## src/rtl/cache_control.sv

```systemverilog
// ---------------------------------------------------------------------------
// cache_control
//
// Control FSM for a one-cycle, direct-mapped, write-back cache. It resolves
// CPU hits in the request cycle. On a miss it runs an optional writeback of
// the victim line, then a line fill, on the physical-memory port. After the
// fill the FSM returns to IDLE, where the still-held request hits and
// completes.
//
// Optional feature: define CACHE_CTRL_PERF_EN to build hit/miss/writeback
// performance counters. Without it, the counter ports read constant 0 and
// no counter flops exist.
//
// Ports
//   clk          clock, rising edge
//   rst          asynchronous active-high reset; forces IDLE and zeroes outputs
//   mem_read     CPU read request, held until mem_resp
//   mem_write    CPU write request, held until mem_resp (wins over mem_read)
//   hit          datapath tag match AND valid for the requested index
//   dirty        dirty bit of the indexed line
//   pmem_resp    physical-memory transaction complete (one-cycle pulse)
//   mem_resp     CPU request complete
//   pmem_read    line fill request
//   pmem_write   line writeback request
//   load_tag     tag array write enable
//   load_valid   valid array write enable (valid datain is constant 1)
//   load_dirty   dirty array write enable
//   dirty_in     dirty array datain
//   load_data    data array write enable
//   data_sel     data source: 0 = CPU write data, 1 = pmem line
//   addr_sel     pmem address source: 0 = {CPU tag, index}, 1 = {stored tag, index}
//   hit_count    requests completed as hits (CNT_W, wraps)
//   miss_count   requests that missed (CNT_W, wraps)
//   wb_count     writebacks issued (CNT_W, wraps)
// ---------------------------------------------------------------------------
module cache_control #(
    parameter int CNT_W = 32
) (
    input  logic             clk,
    input  logic             rst,
    input  logic             mem_read,
    input  logic             mem_write,
    input  logic             hit,
    input  logic             dirty,
    input  logic             pmem_resp,
    output logic             mem_resp,
    output logic             pmem_read,
    output logic             pmem_write,
    output logic             load_tag,
    output logic             load_valid,
    output logic             load_dirty,
    output logic             dirty_in,
    output logic             load_data,
    output logic             data_sel,
    output logic             addr_sel,
    output logic [CNT_W-1:0] hit_count,
    output logic [CNT_W-1:0] miss_count,
    output logic [CNT_W-1:0] wb_count
);

    localparam logic [1:0] IDLE      = 2'd0;
    localparam logic [1:0] WRITEBACK = 2'd1;
    localparam logic [1:0] FILL      = 2'd2;

    logic [1:0] state_reg;
    logic [1:0] state_next;
    logic       request;

    assign request = mem_read | mem_write;

    // Output decode and next-state logic. Every output is gated by rst so
    // nothing (in particular no array write enable) escapes while the FSM
    // is being held in reset, even if a request is present.
    always_comb begin
        state_next = state_reg;
        mem_resp   = 1'b0;
        pmem_read  = 1'b0;
        pmem_write = 1'b0;
        load_tag   = 1'b0;
        load_valid = 1'b0;
        load_dirty = 1'b0;
        dirty_in   = 1'b0;
        load_data  = 1'b0;
        data_sel   = 1'b0;
        addr_sel   = 1'b0;
        if (!rst) begin
            case (state_reg)
                IDLE: begin
                    if (request) begin
                        if (hit) begin
                            mem_resp = 1'b1;
                            // A write (including read+write) merges CPU data
                            // into the line and marks it dirty.
                            if (mem_write) begin
                                load_data  = 1'b1;
                                data_sel   = 1'b0;
                                load_dirty = 1'b1;
                                dirty_in   = 1'b1;
                            end
                        end else begin
                            state_next = dirty ? WRITEBACK : FILL;
                        end
                    end
                end
                WRITEBACK: begin
                    pmem_write = 1'b1;
                    addr_sel   = 1'b1;
                    if (pmem_resp) begin
                        state_next = FILL;
                    end
                end
                FILL: begin
                    pmem_read = 1'b1;
                    addr_sel  = 1'b0;
                    if (pmem_resp) begin
                        // Install the fetched line clean; a pending write
                        // dirties it when it hits back in IDLE.
                        load_data  = 1'b1;
                        data_sel   = 1'b1;
                        load_tag   = 1'b1;
                        load_valid = 1'b1;
                        load_dirty = 1'b1;
                        dirty_in   = 1'b0;
                        state_next = IDLE;
                    end
                end
                default: begin
                    state_next = IDLE;
                end
            endcase
        end
    end

    always_ff @(posedge clk or posedge rst) begin
        if (rst) begin
            state_reg <= IDLE;
        end else begin
            state_reg <= state_next;
        end
    end

`ifdef CACHE_CTRL_PERF_EN
    // was_miss marks that the request now being serviced already counted as
    // a miss, so its post-fill completion in IDLE is not also counted as a hit.
    logic                  was_miss_reg;
    logic                  was_miss_next;
    logic                  leave_for_miss;
    logic                  wb_done;
    logic [2:0]            cnt_inc;
    logic [2:0][CNT_W-1:0] cnt_all;

    // state_next only differs from state_reg when rst is low, so these
    // strobes are already quiet during reset.
    assign leave_for_miss = (state_reg == IDLE) && (state_next != IDLE);
    assign wb_done        = (state_reg == WRITEBACK) && (state_next == FILL);

    assign cnt_inc[0] = mem_resp && !was_miss_reg;
    assign cnt_inc[1] = leave_for_miss;
    assign cnt_inc[2] = wb_done;

    always_comb begin
        was_miss_next = was_miss_reg;
        if (leave_for_miss) begin
            was_miss_next = 1'b1;
        end else if (mem_resp) begin
            was_miss_next = 1'b0;
        end
    end

    always_ff @(posedge clk or posedge rst) begin
        if (rst) begin
            was_miss_reg <= 1'b0;
        end else begin
            was_miss_reg <= was_miss_next;
        end
    end

    genvar gi;
    generate
        for (gi = 0; gi < 3; gi++) begin : g_cnt
            logic [CNT_W-1:0] count_reg;

            always_ff @(posedge clk or posedge rst) begin
                if (rst) begin
                    count_reg <= '0;
                end else if (cnt_inc[gi]) begin
                    count_reg <= count_reg + CNT_W'(1);
                end
            end

            assign cnt_all[gi] = count_reg;
        end
    endgenerate

    assign hit_count  = cnt_all[0];
    assign miss_count = cnt_all[1];
    assign wb_count   = cnt_all[2];
`else
    assign hit_count  = '0;
    assign miss_count = '0;
    assign wb_count   = '0;
`endif

endmodule

```

## config.mk

```make
export PLATFORM = ihp-sg13g2
export DESIGN_NAME = cache_control
export DESIGN_NICKNAME = d
export VERILOG_FILES = /design/src/rtl/cache_control.sv
export SDC_FILE = /design/constraint.sdc
export NUM_CORES = 1
export LEC_CHECK = 0
export ABC_AREA = 1
export BUFFER_PORTS_ARGS = -buffer_cell sg13g2_buf_2
export CORE_AREA = 25 25 88 91
export CTS_BUF_LIST = sg13g2_buf_16
export DETAILED_ROUTE_END_ITERATION = 8
export DIE_AREA = 0 0 113 116
export GPL_ROUTABILITY_DRIVEN = 0
export HOLD_SLACK_MARGIN = 0.15
export PLACE_DENSITY = 0.84
export SYNTH_ARGS = -nofsm -noshare
export SYNTH_HDL_FRONTEND = slang
export SYNTH_SLANG_ARGS = --single-unit
```

## constraint.sdc

```tcl
create_clock -name clk -period 1.05 [get_ports clk]
set_input_delay 0.2625 -clock clk [delete_from_list [all_inputs] [get_ports clk]]
set_output_delay 0.2625 -clock clk [all_outputs]
set_load 0.02 [all_outputs]
```

==> out/qor.yml, run 1 <==
run_status:
  status: "complete, no violations"
pwr:
  powerDensity_nw_per_um2: 787
  leakagePower_nw: 161
  p_total_mw: 1.13
  irDropWorstVdd_mv: 2.26
sta:
  period_needed_ps: 1020
  setup_ws_ps: 30.3
  finalHoldViolations: 0
  period_share_pct: 97.1
  drv_fanout: 0
  worst_pin_slew_ps: 125
  clock_skew_ps: 0.220
  slew_headroom_pct: 95.0
  rsz0062_at_grt: "true"
  fmax_mhz: 981
  slew_violations: 0
  holdWs_ps: 378
  finalSetupViolCount: 0
placement:
  hpwl_um: 3790
  io_buffers: 16
  dp_cells: 145
  place_worst_setup_slack_ps: -7.81
die:
  start_util_pct: 26.7
  ios: 113
  die_w_um: 113
  die-area_um2: 13100
  rows: 17
  die_h_um: 116
  coreArea_um2: 4010
  tap_cells: 0
drt:
  routed_wl_um: 4170
  routedWlPerCell_um: 26.6
  vias_per_cell: 2.64
  drtIter0Drc: 22
  num_vias: 414
  drcViolationCount: 0
  drt_pass1_iterations: 4
  ant_nets: 0
critical_path:
  start_kind: "flop"
  critPathArrivalTime_ps: 760
  crit_buf_inv: 1
  max_stage_delay_ps: 200
  cpMaxStageDelayCell: "dfrbpq_2"
  crit_chain: "nor2_2 -> nand3_1 -> nor2_2 -> nand2b_1 -> buf_2"
  cp_max_fo: 4
  critPathTopFamily: "simple AND/OR/NAND/NOR gates"
  worstPathRequired_ps: 790
  cp-end-kind: "output pin"
  crit_path_frequent_cell: "nor2_2"
  ff2ff_setup_slack_ps: 220
  crit_type: "reg -> out"
synth:
  netlist_instances: 132
  syn_area_per_cell_um2: 8.10
  yosysTopAreaCell: "buf_1"
  syn-cell-area_um2: 1070
  ys_seq_elements: 2
  synth_top_area_share_pct: 67.9
  synthDistinctLibCells: 15
  ys_warn_count: 1
  yosys-top-cells-area: "buf_1 68%, dfrbpq_1 9.2%, nand2_1 5.4%"
  synth_seq_area_share_pct: 9.17
clock_network:
  numCtsBuffers: 3
  cts.sinks: 2
  cts-root-buf: "buf_16"
  cts_tree: "done"
  cts_max_path_buffers: 2
  clk_latency_ps: 120
  cts_hold_buf: 0
  htreeDepth: 1
  clk_pin_slew_worst_paths_ps: 20
cells_and_area:
  syn_to_final_growth_pct: 33.8
  diodes: 0
  drive_gt1_share_pct: 15.9
  multi_input_area_um2: 205
  final-seq-area_um2: 102
  nets: 165
  fillers: 295
  largest_reg_flops: 2
  fin_util_pct: 35.7
  instances_no_fill: 157
global_route:
  overflow: 0
  grt_pass1_wl_um: 5130
  antenna_found_initial: 0
  grtUsageTotal_pct: 4.10
  grt_pass1_vias: 451
  grt_max_degree: 6
worst_hold_path:
  min_path_type: "in -> reg"
flow_run:
  max-cap-violations: 0
## power breakdown
part / switching (mW) / internal (mW)
clock network: 0.0771 / 0.417
logic: 0.318 / 0.134
registers: 0.0243 / 0.156
## repair_timing
action	in CTS	in global routing
setup buffers	3	5
pin swaps	2	3
resized for setup	0	2
endpoints found under the setup margin	3	7
endpoints found under the hold margin	0	0
## cell usage in the layout, fill, tap and decap left out, drive strengths merged
cell / netlist / layout
tielo: 1 / 96
buf: 100 / 29
nand2: 8 / 8
inv: 6 / 7
nor2: 5 / 5
nand3: 3 / 3
dfrbpq: 2 / 2
xnor2: 1 / 1
nor2b: 1 / 1
a21oi: 1 / 1
and2: 1 / 1
nor3: 1 / 1
and3: 1 / 1
nand2b: 1 / 1
## path summary, 6_finish.rpt
| path | from | to | cells past startpoint |
|---|---|---|---|
| worst max-delay path | state_reg[0]$_DFFE_PP0P_ | load_dirty | 5 |
| worst min-delay path | dirty | state_reg[1]$_DFFE_PP0P_ | 4 |
| worst max register to register | state_reg[0]$_DFFE_PP0P_ | state_reg[0]$_DFFE_PP0P_ | 9 |
| worst min register to register | state_reg[1]$_DFFE_PP0P_ | state_reg[1]$_DFFE_PP0P_ | 3 |
| max in group asynchronous | rst | state_reg[1]$_DFFE_PP0P_ | 3 |
| min in group asynchronous | rst | state_reg[0]$_DFFE_PP0P_ | 3 |
## worst min-delay path: stages
cell and delay [ps]:
buf_2 60, a21oi_1 60, nand3_1 40, nand2_1 40
## cells by family (layout without fill, tap and decap cells)
logic type	after synthesis	count (layout)	synth area share, %
AND/OR/NAND/NOR	21	21	17.0
flip-flops	2	2	9.17
buffers and inverters	106	36	71.0
XOR/XNOR	1	1	1.36
other	1	96	0.679
AO/OA/AOI/OAI	1	1	0.849
## routing by layer
metal | track usage, % | wire length [um]
Metal2 | 11.3 | 2510
Metal3 | 5.71 | 1660
Metal4 | 0 | 0
Metal5 | 0 | 0
## metrics by stage
stage / TNS (ps) / area [um2]
2_1_floorplan: -6.14 / 1790
3_3_place_gp: -22.3 / 1220
3_5_place_dp: -14.6 / 1220
4_1_cts: 0 / 1390
5_1_grt: -167 / 1430
6_report: 0 / 1430
## synthesized netlist by cell type, drive strengths merged
library cell,instances
nand2b,1
and2,1
dfrbpq,2
tielo,1
nor2,5
xnor2,1
inv,6
nor2b,1
and3,1
nor3,1
a21oi,1
buf,100
nand2,8
nand3,3
## area by class of cell
class | instances | area share [%]
multi-input cells | 23 | 14.3
clock buffers | 3 | 9.52
flip-flops and latches | 2 | 7.11
tie cells | 96 | 48.7
repair buffers | 26 | 15.6
clock inverters | 1 | 0.381
inverters | 6 | 4.31
Power figures use the tool's default switching activity.
==> inputs of run 2 (changes only) <==
--- a/config.mk
+++ b/config.mk
@@ -7,13 +7,14 @@
 export LEC_CHECK = 0
 export ABC_AREA = 1
 export BUFFER_PORTS_ARGS = -buffer_cell sg13g2_buf_2
-export CORE_AREA = 25 25 88 91
-export CTS_BUF_LIST = sg13g2_buf_16
+export CELL_PAD_IN_SITES_DETAIL_PLACEMENT = 1
+export CELL_PAD_IN_SITES_GLOBAL_PLACEMENT = 2
+export CORE_MARGIN = 25
+export CORE_UTILIZATION = 11
 export DETAILED_ROUTE_END_ITERATION = 8
-export DIE_AREA = 0 0 113 116
 export GPL_ROUTABILITY_DRIVEN = 0
 export HOLD_SLACK_MARGIN = 0.15
-export PLACE_DENSITY = 0.84
+export PLACE_DENSITY = 0.88
 export SYNTH_ARGS = -nofsm -noshare
 export SYNTH_HDL_FRONTEND = slang
 export SYNTH_SLANG_ARGS = --single-unit
==> run 2 against run 1 <==
Compared with the run above: the run now ends with setup timing unresolved; hold slack got worse by 26 ps; critical path depth did not move; clock skew rose by 2.0 ps; sequential power barely moved; final cell count rose by 0.64%; die area rose by 68%; worst setup slack got worse by 42 ps; non-clock buffer count rose by 1; combinational power rose by 8.0%; core utilization fell by 20 points.
==> out/qor.yml, run 2 (synthesis gave the netlist of run 1 again) <==
pwr:
  leakagePower_nw: 476  # +200%
  powerDensity_nw_per_um2: 574  # -27%
  irDropWorstVdd_mv: 5.63  # +150%
cells_and_area:
  largest_reg_flops: 2  # unchanged
  final-seq-area_um2: 102  # unchanged
  final_common_cell: "tielo"
  fin_util_pct: 15.3  # -20 points
  multi_input_area_um2: 212  # +3.5%
  final_area_um2: 1420  # -1.0%
  drive_gt1_share_pct: 18.4  # +2.4 points
  final_cell_mix: "96 x tielo, 12 x buf_1, 11 x buf_2"
  nets: 166  # +0.61%
  syn_to_final_growth_pct: 32.4
  fillers: 767  # +160%
  diodes: 0  # unchanged
sta:
  drv_fanout: 0  # unchanged
  setup_ws_ps: -12.0  # -42.3 ps
  finalSetupTns_ps: -22.8  # -22.8 ps
  slew_violations: 0  # unchanged
  finalHoldViolations: 0  # unchanged
  slew_headroom_pct: 94.9  # -0.14 points
  finalSetupViolCount: 2  # +2
  period_needed_ps: 1060  # +42.3 ps
  period_share_pct: 101  # +4.0 points
  clock_skew_ps: 2.23  # +2.01 ps
  worst_pin_slew_ps: 128  # +3.55 ps
  fmax_mhz: 942  # -4.0%
  rsz0062_at_grt: "true"
clock_network:
  clk_pin_slew_worst_paths_ps: 30  # about the same
  numCtsBuffers: 3  # unchanged
  cts_tree: "done"
  cts_hold_buf: 0  # unchanged
  cts.sinks: 2  # unchanged
  cts-root-buf: "buf_4"
  cts_max_path_buffers: 2  # unchanged
  htreeDepth: 1  # unchanged
  clk_latency_ps: 150  # +30 ps
die:
  die_w_um: 149  # +31%
  start_util_pct: 11.5  # -15 points
  tap_cells: 0  # unchanged
  die_h_um: 149  # +28%
  ios: 113  # unchanged
  coreArea_um2: 9250  # +130%
  rows: 25  # +8
  die-area_um2: 22100  # +68%
global_route:
  grt_pass1_vias: 523  # +16%
  grt_pass1_wl_um: 5450  # +6.2%
  grtUsageTotal_pct: 2.48  # -1.6 points
  overflow: 0  # unchanged
  grt_max_degree: 5  # -1
  antenna_found_initial: 0  # unchanged
placement:
  place_area_um2: 1240  # +1.8%
  io_buffers: 16  # unchanged
  place_worst_setup_slack_ps: -23.4  # -15.6 ps
  hpwl_um: 4160  # +9.6%
drt:
  routedWlPerCell_um: 28.3  # +6.7%
  num_vias: 450  # +8.7%
  drt_pass1_iterations: 4  # unchanged
  routed_wl_um: 4480  # +7.3%
  vias_per_cell: 2.85  # +8.0%
  drcViolationCount: 0  # unchanged
  drtIter0Drc: 18  # -18%
  ant_nets: 0  # unchanged
critical_path:
  r2r-start: "state_reg[0]$_DFFE_PP0P_"
  r2r-end: "state_reg[1]$_DFFE_PP0P_"
  start_kind: "flop"
  crit_chain: "nor2_2 -> nand3_1 -> nor2_2 -> nand2b_1 -> buf_2"
  critPathArrivalTime_ps: 800  # +40 ps
  cp_max_fo: 3  # -1
  ff2ff_setup_slack_ps: 230  # about the same
  cp-end-kind: "output pin"
  crit_path_frequent_cell: "nor2_2"
  reg2regPathDepth: 8  # -1
  max_stage_delay_ps: 190  # about the same
  crit_type: "reg -> out"
  cpMaxStageDelayCell: "dfrbpq_2"
  worstPathRequired_ps: 790  # about the same
worst_hold_path:
  holdPathStages: 4  # unchanged
  min_from: "dirty"
  min_path_type: "in -> reg"
  min_to: "state_reg[1]$_DFFE_PP0P_"
flow_run:
  max-cap-violations: 0  # unchanged
run_status:
  status: "complete, but fails checks"
  violations: "setup timing"
run 2: cell count changes in the layout (fill, tap and decap cells not counted), sizes merged:
cell,previous run,this run
inv,7,6
buf,29,31
run 2: area by class of cell:
class / instances / area share (%)
Tie cell: 96 / 49.2
Clock buffer: 4 / 3.59
Sequential cell: 2 / 7.18
Multi-Input combinational cell: 23 / 15.0
Inverter: 6 / 4.62
Timing Repair Buffer: 27 / 20.4
run 2: what timing repair did:
| item | 4_1_cts | 5_1_grt |
|---|---|---|
| pin swaps | 3 | 3 |
| endpoints found under the setup margin | 7 | 9 |
| gates resized for setup | 8 | 2 |
| setup buffers | 4 | 2 |
run 2: layer usage:
metal   routed length (um)  up-vias  GRT usage [%]
Metal5                   0        -              0
Metal1                   -      252              -
Metal3                2140        2           4.05
Metal4                   4        0              0
Metal2                2330      196           6.08
run 2: worst max-delay path, delay by kind of cell, from the launching register on:
kind,cells,cell delay (ps)
AND/OR/NAND/NOR,4,340
flip-flops,1,190
buffers and inverters,1,110
run 2: power by group:
part           switching (mW)  internal (mW)
logic                   0.332          0.156
clock network          0.0330          0.114
registers              0.0219          0.155
total                   0.387          0.425
run 2: worst max path at each step:
stage                                   startpoint    endpoint  slack, ps  cells past startpoint
after floorplan                                rst  load_dirty         -6                      5
after global placement                         rst  load_dirty        -20                      6
after detailed placement                       rst  load_dirty        -20                      6
after CTS                 state_reg[1]$_DFFE_PP0P_  load_dirty        -30                      5
after global routing      state_reg[0]$_DFFE_PP0P_   load_data       -110                      5
final                     state_reg[0]$_DFFE_PP0P_  load_dirty        -10                      5
run 2: metrics by stage:
stage	hold slack, ps	instances	power (mW)
after detailed placement	341	148	0.560
after CTS	346	156	0.774
after floorplan	307	227	0.540
after global placement	328	148	0.555
after global routing	360	158	0.882
final	352	158	0.813
